File: config.mk
export PLATFORM = asap7
export DESIGN_NAME = decoder_rr_scheduler
export DESIGN_NICKNAME = d
export VERILOG_FILES = /design/src/rtl/decoder_rr_scheduler.sv
export SDC_FILE = /design/constraint.sdc
export NUM_CORES = 1
export LEC_CHECK = 0
export BUFFER_PORTS_ARGS = -buffer_cell BUFx3_ASAP7_75t_R
export CAP_MARGIN = 20
export CORE_MARGIN = 1
export CORE_UTILIZATION = 55
export CORNER = BC
export DETAILED_ROUTE_END_ITERATION = 8
export GPL_TIMING_DRIVEN = 0
export PLACE_DENSITY = 0.78
export SYNTH_ARGS = -nofsm -noshare
export SYNTH_HDL_FRONTEND = slang
export SYNTH_SLANG_ARGS = --single-unit
File: constraint.sdc
# times in ps, capacitances in fF
create_clock -name clk -period 715 [get_ports clk]
set_input_delay 35.75 -clock clk [delete_from_list [all_inputs] [get_ports clk]]
set_output_delay 35.75 -clock clk [all_outputs]
set_load 5 [all_outputs]
File: src/rtl/decoder_rr_scheduler.sv
// Round-robin scheduler sharing one decoder-driven select bus among 8 requesters.
// Grant registered one edge after a request is seen in IDLE; one idle cycle between grants.
// A grant is held until done, request drop, en=0, or MAX_HOLD cycles with others waiting.
module decoder_rr_scheduler #(
  parameter int MAX_HOLD = 4
) (
  input  logic       clk,
  input  logic       rst,
  input  logic       en,
  input  logic [7:0] req,
  input  logic       done,
  output logic [7:0] gnt,
  output logic [2:0] gnt_idx,
  output logic       gnt_valid
);

  localparam int CW = (MAX_HOLD > 1) ? $clog2(MAX_HOLD) : 1;
  localparam logic [CW-1:0] HOLD_LAST = CW'(MAX_HOLD - 1);

  typedef enum logic {IDLE, GRANT} state_t;

  state_t        state;
  logic [2:0]    ptr;
  logic [CW-1:0] hold_cnt;

  logic [2:0]    pick_idx;
  logic          pick_found;
  logic [2:0]    cand;
  logic [7:0]    others;
  logic          release_now;

  // Scan requests starting at ptr; the first set bit wins.
  always_comb begin
    pick_idx   = ptr;
    pick_found = 1'b0;
    cand       = ptr;
    for (int k = 0; k < 8; k++) begin
      cand = ptr + 3'(k);
      if (!pick_found && req[cand]) begin
        pick_idx   = cand;
        pick_found = 1'b1;
      end
    end
  end

  // Release conditions for the current holder; timeout only counts when someone else waits.
  always_comb begin
    others      = req & ~(8'h01 << gnt_idx);
    release_now = done || !req[gnt_idx] || !en ||
                  ((hold_cnt == HOLD_LAST) && (others != 8'h00));
  end

  // One-hot select decoded from the registered index; empty when no grant is active.
  assign gnt = gnt_valid ? (8'h01 << gnt_idx) : 8'h00;

  // Two-state grant FSM with registered index/valid and round-robin pointer.
  always_ff @(posedge clk or posedge rst) begin
    if (rst) begin
      state     <= IDLE;
      gnt_valid <= 1'b0;
      gnt_idx   <= 3'd0;
      ptr       <= 3'd0;
      hold_cnt  <= '0;
    end else begin
      case (state)
        IDLE: begin
          if (en && pick_found) begin
            state     <= GRANT;
            gnt_idx   <= pick_idx;
            gnt_valid <= 1'b1;
            hold_cnt  <= '0;
          end
        end
        GRANT: begin
          if (release_now) begin
            state     <= IDLE;
            gnt_valid <= 1'b0;
            // Just-served requester becomes lowest priority.
            ptr       <= gnt_idx + 3'd1;
          end else if (hold_cnt != HOLD_LAST) begin
            hold_cnt  <= hold_cnt + CW'(1);
          end
        end
        default: begin
          state     <= IDLE;
          gnt_valid <= 1'b0;
        end
      endcase
    end
  end

endmodule
==> results of run 1 <==
## worst max-delay path, stage by stage (launching register included)
cell         delay [ps]
DFFASRHQNx1          43
BUFx6f               18
BUFx12f              18
NAND2x2              10
OA21x2               21
AOI22x1              17
AOI221x1             37
AND4x2               45
AO31x2               29
AND3x1               22
AO21x2               12
## where the power goes
| part | internal [mW] | switching (mW) | total, mW | leakage [nW] |
|---|---|---|---|---|
| clock | 0.0119 | 0.00747 | 0.0193 | 0.283 |
| sequential | 0.0334 | 0.00905 | 0.0424 | 1.14 |
| combinational | 0.198 | 0.215 | 0.414 | 15.5 |
## metrics by stage
| step | total power, mW | cell area [sq um] | setup WS, ps | instances |
|---|---|---|---|---|
| 2_1_floorplan | 0.409 | 25.0 | 444 | 222 |
| 3_3_place_gp | 0.453 | 28.5 | 427 | 293 |
| 3_5_place_dp | 0.455 | 28.5 | 425 | 293 |
| 4_1_cts | 0.475 | 28.9 | 423 | 297 |
| 5_1_grt | 0.493 | 28.9 | 413 | 297 |
| 6_report | 0.475 | 28.9 | 421 | 297 |
## cells by family after synthesis
kind of cell / synth area share
AOI/OAI and AO/OA: 0.406
DFF: 0.154
xor gates and xnor gates: 0.0585
and+or+nand+nor: 0.290
buffers and inverters: 0.0899
other: 0.00177
## sequential cells by signal, indices dropped and copies added, names as in the netlist
register   flops
gnt_idx        3
gnt_valid      1
hold_cnt       2
ptr            3
state          1
## cells in the final DEF, fill, tap and decap left out, drive strengths merged, types with 2 or more instances in the layout
cell | synthesis | final
AND2 | 9 | 9
AND3 | 11 | 11
AND4 | 4 | 4
AO21 | 11 | 11
AO22 | 3 | 3
AO221 | 2 | 2
AO31 | 2 | 2
AO32 | 2 | 2
AOI21 | 4 | 4
AOI22 | 5 | 5
AOI221 | 3 | 3
BUF | 12 | 39
DFFASRHQN | 10 | 10
INV | 22 | 22
NAND2 | 21 | 21
NOR2 | 8 | 8
OA21 | 16 | 16
OA211 | 21 | 21
OA22 | 2 | 2
OAI21 | 9 | 9
OR2 | 7 | 7
OR3 | 11 | 11
OR4 | 4 | 4
TIEHI | 1 | 10
XNOR2 | 7 | 7
XOR2 | 2 | 2
## final cells by class
type / instances / share of cell area
Buffer: 12 / 0.0430
Clock buffer: 4 / 0.0136
Inverter: 22 / 0.0339
Multi-Input combinational cell: 168 / 0.645
Sequential cell: 10 / 0.131
Tap cell: 48 / 0.0485
Tie cell: 10 / 0.0152
Timing Repair Buffer: 23 / 0.0697
## worst max-delay path by stage
| stage | from | endpoint | slack [ps] |
|---|---|---|---|
| global route | ptr[0] | gnt_idx[2] | 413 |
| CTS | ptr[0] | gnt_idx[2] | 423 |
| detailed placement | ptr[0] | gnt_idx[2] | 425 |
| finish | ptr[1] | hold_cnt[0] | 421 |
| floorplan | ptr[1] | gnt_idx[2] | 444 |
| global placement | ptr[1] | gnt_idx[2] | 427 |
## per-layer routing
layer  GRT usage  up-vias  routed length, um
M7             0        -                  0
M6             0        0                  0
M5        0.0170        0                 13
M4        0.0130       19                 46
M3         0.172      114                265
M2         0.215     1120                206
M1             -      837                  -
==> metrics, run 1 <==
Final HPWL DP 438 um; final-report hold violation count 0; top-area cell type share of the netlist area 0.154; Clock Skews approximately 1.5 ps; postcts setup bufs 0; clock sinks 10; DRT iter0 DRCs 62; max cap viols 0; Worst R2R Setup Slack 421 ps; Rows 24; hold slack approximately 17 ps; # nets final 262; crit path capture type flip-flop; Seq/Total Area, Yosys 0.154; status complete, no violations; Synth Instances 213; Core ar. 43.0 sq um; r2r worst-path depth 10; Reg area roughly 3.8 sq um; clock tree from TritonCTS built; Data required, critical path about 730 ps; Post-route DRC 0; post-CTS sizing 0; number of global-route vias before repair 1843; # setup viols final 0; Hold Crit Class input pin to async pin; warning count from the yosys run 1; later-pin clock latency in the skew report 29 ps; RSZ-0062 raised after global routing no; hold buffer count at cts 0; cts bufs inserted 3; r2r startpoint ptr[1]; Cell variety after synth 38; top cells by count, synth INVx1 (21), OA211x2 (21), NAND2x1 (19), OA21x2 (16); Fin Setup TNS 0 ps; Top FF cell, synth DFFASRHQNx1; clk buf depth 2; DIE AREA between 70 and 80 sq um; Highest Clock Rate 3400 MHz; Seq cells post-synth 10; share of post-route cells with drive strength above 1 0.454; FILL cells 260; worst-margin pin slew 71.1 ps; area growth from synthesis to layout 17.0%; Detail Route Antenna Nets 0; CTS root buf BUFx2; CP arrival 310 ps; PortBufs 23; grt total ovfl 0; multi-input logic area ~19 sq um; largest net degree at the start of global routing 11; initial core utilization 0.573; Final min period 294 ps; H-tree depth 1; drt via density just over 7; Tcrit/Tclk final 0.412; Tot GR Track Use 0.0868; first-pass GRT wire length around 860 um; Pre-antenna DRT Iters 3; leading area contributor after synthesis DFFASRHQNx1; syn avg cell area 0.116 sq um; Final Util 0.670; top area cells in the synthesized netlist DFFASRHQNx1 (15%), OA211x2 (9.9%), NAND2x1 (6.7%); gpl congestion 0.509; drt wl/cell 1.79 um; Crit Path Class flip-flop to flip-flop; FFs w/ async S/R, synth 1.00; Slew Viols, Final 0; CP startpoint kind flip-flop; clk slew on worst S/H paths approximately 15 ps; diodes inserted 0; RR Endpoint hold_cnt[0]; Rel. slew slack 0.778; IO Count 24; Max VDD drop 0.00247 V; Netlist Area Pre-Place 24.7 sq um; DIE HEIGHT 8.70 um; worst-path fanout max 10; Final Routed Wirelength 532 um; Die W 8.70 um; routed vias between 2000 and 2500; static leakage 16.9 nW; pwr dens 16500 mW/mm^2
Note: power is estimated with default switching activity, not from simulation.
==> run 2: changes to the inputs <==
--- a/config.mk
+++ b/config.mk
@@ -8,7 +8,7 @@
 export BUFFER_PORTS_ARGS = -buffer_cell BUFx3_ASAP7_75t_R
 export CAP_MARGIN = 20
 export CORE_MARGIN = 1
-export CORE_UTILIZATION = 55
+export CORE_UTILIZATION = 53
 export CORNER = BC
 export DETAILED_ROUTE_END_ITERATION = 8
 export GPL_TIMING_DRIVEN = 0
==> constraint.sdc (replaced) <==
# times in ps, capacitances in fF
create_clock -name clk -period 240 [get_ports clk]
set_input_delay 12 -clock clk [delete_from_list [all_inputs] [get_ports clk]]
set_output_delay 12 -clock clk [all_outputs]
set_load 5 [all_outputs]
==> metrics, run 2 (synthesized netlist as in run 1, its figures left out) <==
status finished, violations left; failing checks negative setup slack; CTS root buf BUFx2; clock sinks 10 (unchanged); Die W 8.82 um (+1.4%); most common cell after layout, fill and taps aside BUFx3; Clock Skews 1.49 ps (+0.00840 ps); CP arrival 291 ps (-19 ps); r2r startpoint ptr[1]; DP Cell Count 293 (unchanged); Hold Crit Class input pin to async pin; top flop regs gnt_idx x3, ptr x3, hold_cnt x2; wire length on M3 279 um (+5.3%); # nets final 280 (+6.9%); RR Endpoint gnt_idx[1]; Core ar. 43.7 sq um (+1.6%); DRT iter0 DRCs 29 (-53%); clk slew on worst S/H paths 13 ps (-2 ps); worst-path fanout max 8 (-2); M2 WL 215 um (+4.4%); diodes inserted 0 (unchanged); Rows 24 (unchanged); Tcrit/Tclk final 1.11 (+0.700); RSZ-0062 raised after global routing yes; drt via density 7.06 (+0.29%); Highest Clock Rate 3750 MHz (+10%); Post-route DRC 0 (unchanged); Pre-antenna DRT Iters 2 (-1); commonest non-fill, non-tap cells in the layout BUFx3 (42), OA211x2 (21), INVx1 (18); clk buf depth 2 (unchanged); Final Routed Wirelength 558 um (+4.9%); initial core utilization 0.564 (-0.00917); area growth from synthesis to layout 24.8%; DIE HEIGHT 8.82 um (+1.4%); gpl congestion 0.511 (+0.22%); grt total ovfl 0 (unchanged); final-report hold violation count 0 (unchanged); Max VDD drop 0.00837 V (+240%); IO Count 24 (unchanged); H-tree depth 1 (unchanged); FILL cells 257 (-1.2%); Tot GR Track Use 0.0863 (-0.000491); Final min period 267 ps (-27.6 ps); routed vias 2216 (+6.0%); Detail Route Antenna Nets 0 (unchanged); M4 Routed Length 46 um (unchanged); pwr dens 49500 mW/mm^2 (+200%); max cap viols 0 (unchanged); number of global-route vias before repair 1919 (+4.1%); Final HPWL DP 430 um (-1.8%); Data required, critical path 265 ps (-466 ps); worst-margin pin slew 59.2 ps (-11.9 ps); Crit Path Class flip-flop to flip-flop; cts bufs inserted 3 (unchanged); PortBufs 23 (unchanged); Rel. slew slack 0.815 (+0.0372); Worst R2R Setup Slack -27 ps (-447 ps); static leakage 18.8 nW (+11%); setup ws final -26.7 ps (-447 ps); CP startpoint kind flip-flop; clock tree from TritonCTS built; drt wl/cell 1.78 um (-0.79%); fin cells 314 (+5.7%); DIE AREA 77.8 sq um (+2.9%); first-pass GRT wire length 874 um (+1.3%); later-pin clock latency in the skew report 29 ps (about the same); largest net degree at the start of global routing 11 (unchanged); # setup viols final 7 (+7); share of post-route cells with drive strength above 1 0.523 (+0.0687); Fin Setup TNS -129 ps (-129 ps); r2r worst-path depth 11 (+1); Slew Viols, Final 0 (unchanged); crit path capture type flip-flop
## run 2: cell count changes in the layout (fill, tap and decap cells not counted), sizes merged
| cell | previous run | this run |
|---|---|---|
| BUF | 39 | 56 |
## run 2: per-stage QoR
| stage | hold WS, ps | area [sq um] | setup WS, ps | power [mW] | utilization |
|---|---|---|---|---|---|
| global placement | 23.7 | 28.6 | -36.6 | 1.35 | 0.654 |
| detailed placement | 24.1 | 28.6 | -36.9 | 1.36 | 0.654 |
| floorplan | 10.1 | 25.2 | -19.8 | 1.22 | - |
| finish | 5.66 | 30.8 | -26.7 | 1.52 | 0.704 |
| CTS | 5.98 | 30.3 | -24.9 | 1.48 | 0.692 |
| global route | 5.71 | 30.8 | -32.5 | 1.57 | 0.704 |
## run 2: repair_timing
action,CTS,global route
gates cloned,1,0
endpoints found under the hold margin,10,0
gates resized for setup,8,5
pin swaps,13,4
hold buffers,1,0
endpoints found under the setup margin,9,10
setup buffers,12,4
## run 2: report_power, final
part           total, mW  switching, mW  internal, mW  leakage, nW
clock network     0.0371         0.0203        0.0168        0.130
registers          0.127         0.0277        0.0995         1.14
logic               1.36          0.679         0.681         17.5
total               1.52          0.727         0.797         18.8
## run 2: how the worst max path moves through the flow
stage | depth (start not counted) | slack, ps | from | endpoint
after floorplan | 9 | -20 | ptr[1] | gnt_idx[2]
after global placement | 9 | -37 | ptr[1] | gnt_idx[2]
after detailed placement | 9 | -37 | ptr[1] | gnt_idx[2]
after CTS | 10 | -25 | ptr[1] | gnt_idx[1]
after global routing | 10 | -32 | ptr[1] | gnt_idx[1]
final | 11 | -27 | ptr[1] | gnt_idx[1]
## run 2: final cells by class
cell class	instances	area, sq um	share of cell area
Timing Repair Buffer	41	3.72	0.121
Tie cell	10	0.437	0.0142
Buffer	12	1.33	0.0431
Inverter	22	1.02	0.0332
Clock buffer	3	0.219	0.00711
Sequential cell	10	3.79	0.123
Multi-Input combinational cell	168	18.9	0.613
Tap cell	48	1.40	0.0455
## run 2: critical path, cell delays in order (launching register included)
cell,delay (ps)
DFFASRHQNx1,43
BUFx6f,18
BUFx12f,17
NAND2x2,7
OA211x2,31
BUFx3,15
OR2x2,18
OAI21x1,11
AND4x2,32
AOI221x1,13
OA221x2,30
AO221x2,24
## run 2: per-layer routing
| metal | share of wire | global-route usage | up-vias |
|---|---|---|---|
| M2 | 0.39 | 0.202 | 1196 |
| M3 | 0.50 | 0.179 | 130 |
| M6 | 0 | 0 | 0 |
| M5 | 0.029 | 0.0195 | 0 |
| M7 | 0 | 0 | - |
| M4 | 0.082 | 0.0138 | 18 |
| M1 | - | - | 872 |
==> run 3: changes to the inputs <==
--- a/config.mk
+++ b/config.mk
@@ -13,6 +13,7 @@
 export DETAILED_ROUTE_END_ITERATION = 8
 export GPL_TIMING_DRIVEN = 0
 export PLACE_DENSITY = 0.78
+export REMOVE_ABC_BUFFERS = 1
 export SYNTH_ARGS = -nofsm -noshare
 export SYNTH_HDL_FRONTEND = slang
 export SYNTH_SLANG_ARGS = --single-unit
==> metrics, run 3 (synthesized netlist as in run 1, its figures left out) <==
status finished, violations left; failing checks negative setup slack; Crit Path Class flip-flop to flip-flop; Rows 24 (unchanged); DIE AREA 77.8 sq um (unchanged); drt wl/cell 1.87 um (+5.4%); clock tree from TritonCTS built; most common cell after layout, fill and taps aside BUFx3; CP bufs+invs 5 (+2); diodes inserted 0 (unchanged); cts bufs inserted 3 (unchanged); Clock Skews 2.86 ps (+1.37 ps); CTS root buf BUFx2; PortBufs 23 (unchanged); CP max-delay cell DFFASRHQNx1; Die W 8.82 um (unchanged); H-tree depth 1 (unchanged); DRT iter0 DRCs 19 (-34%); Max VDD drop 0.00875 V (+4.6%); Final HPWL DP 391 um (-9.0%); IO Count 24 (unchanged); PnR Total Power 1.64 mW (+7.5%); gpl congestion 0.522 (+2.2%); FILL cells 236 (-8.2%); CP max stage delay 47 ps (+3 ps); later-pin clock latency in the skew report 30 ps (+2 ps); clock sinks 10 (unchanged); most frequent CP cell BUFx6f; CP arrival 286 ps (-5 ps); RSZ-0062 raised after global routing yes; initial core utilization 0.564 (unchanged); critical-path cell list BUFx3, BUFx6f, BUFx6f, OA211x2, NOR3x1, AOI221x1, BUFx3, BUFx6f, AO31x2, AOI211x1, XNOR2x2, OA21x2; top flop regs gnt_idx x3, ptr x3, hold_cnt x2; Tcrit/Tclk final 1.12 (+0.00647); routed vias 2315 (+4.5%); cell family with most CP delay compound AO/OA/AOI/OAI gates; Highest Clock Rate 3730 MHz (-0.58%); Data required, critical path 258 ps (-7 ps); worst-margin pin slew 60.9 ps (+1.69 ps); first-pass GRT wire length 970 um (+11%); drt via density 7.15 (+1.2%); DIE HEIGHT 8.82 um (unchanged); share of post-route cells with drive strength above 1 0.529 (+0.00643); CP startpoint kind flip-flop; Slew Viols, Final 0 (unchanged); grt total ovfl 0 (unchanged); Tot GR Track Use 0.0970 (+0.0107); area growth from synthesis to layout 29.6%; Worst R2R Setup Slack -28 ps (-2 ps); # nets final 289 (+3.2%); Final Routed Wirelength 607 um (+8.8%); final-report hold violation count 0 (unchanged); commonest non-fill, non-tap cells in the layout BUFx3 (49), INVx1 (21), OA211x2 (21); pwr dens 51300 mW/mm^2 (+3.6%); # setup viols final 7 (unchanged); Hold Crit Class input pin to async pin; clk slew on worst S/H paths 17 ps (+4 ps); number of global-route vias before repair 2073 (+8.0%); clk buf depth 2 (unchanged); largest net degree at the start of global routing 13 (+2); hold slack 3.98 ps (-1.68 ps); Pre-antenna DRT Iters 3 (+1); Final min period 268 ps (+1.55 ps); Rel. slew slack 0.810 (-0.00528); max cap viols 0 (unchanged); static leakage 19.8 nW (+5.4%); worst-path fanout max 6 (-2); Post-route DRC 0 (unchanged); crit path capture type flip-flop; Detail Route Antenna Nets 0 (unchanged); setup ws final -28.3 ps (-1.55 ps); Core ar. 43.7 sq um (unchanged)
[run 3: changes by cell type in the layout (fill, tap and decap cells not counted)]
cell and delta:
INVx2 -4, OR3x1 -1, BUFx2 -2, INVx3 +1, NAND2x1 +1, NAND2x2 -1
OR3x2 +1, INVx1 +3, BUFx8 +1, BUFx3 +7, BUFx6f +5, BUFx4f -1
[run 3: cell type report]
class | count | area [sq um] | area share
multi-input cells | 168 | 18.8 | 0.589
flip-flops and latches | 10 | 3.79 | 0.119
tie cells | 10 | 0.437 | 0.0137
inverters | 22 | 0.991 | 0.0310
repair buffers | 62 | 6.12 | 0.192
clock buffers | 4 | 0.394 | 0.0123
well taps | 48 | 1.40 | 0.0438
[run 3: worst paths after layout]
kind	start	end	cells past startpoint
hold reg to reg	gnt_valid	gnt_valid	1
min in group clk	en	gnt_idx[1]	3
setup / recovery	ptr[1]	gnt_idx[0]	12
hold / removal	rst	hold_cnt[0]	3
setup reg to reg	ptr[1]	gnt_idx[0]	12
max in group asynchronous	rst	ptr[0]	3
[run 3: routing by layer]
metal / wire length (um) / part of all wire / global-route usage / up-vias
M1: - / - / - / 891
M2: 214 / 0.35 / 0.219 / 1251
M3: 317 / 0.52 / 0.211 / 159
M4: 62 / 0.10 / 0.0213 / 14
M5: 11 / 0.018 / 0.0111 / 0
M6: 0 / 0 / 0 / 0
M7: 0 / 0 / 0 / -
[run 3: worst register-to-register path, stage delays in order, from the launching register on]
cell and delay (ps):
DFFASRHQNx1 47, BUFx3 19, BUFx6f 15, BUFx6f 18, OA211x2 26, NOR3x1 13
AOI221x1 21, BUFx3 23, BUFx6f 13, AO31x2 13, AOI211x1 11, XNOR2x2 23
OA21x2 15
[run 3: power by group]
group	total, mW	switching [mW]	internal [mW]
clock	0.0590	0.0236	0.0354
sequential	0.127	0.0278	0.0993
combinational	1.45	0.702	0.751
total	1.64	0.754	0.885
[run 3: what timing repair did]
item | 4_1_cts | 5_1_grt
pin swaps | 14 | 2
gates cloned | 1 | 0
gates resized for setup | 10 | 1
setup buffers | 32 | 5
hold endpoints to repair | 10 | 0
endpoints found under the setup margin | 10 | 10
hold buffers | 1 | 0
[run 3: through the flow]
step,cell area (sq um),setup TNS (ps),instances,utilization,setup slack (ps)
2_1_floorplan,23.8,-751,210,-,-107
4_1_cts,31.4,-110,319,0.719,-23.6
3_3_place_gp,27.2,-921,281,0.622,-131
5_1_grt,32.0,-171,324,0.731,-36.1
3_5_place_dp,27.2,-927,281,0.622,-133
6_report,32.0,-127,324,0.731,-28.3
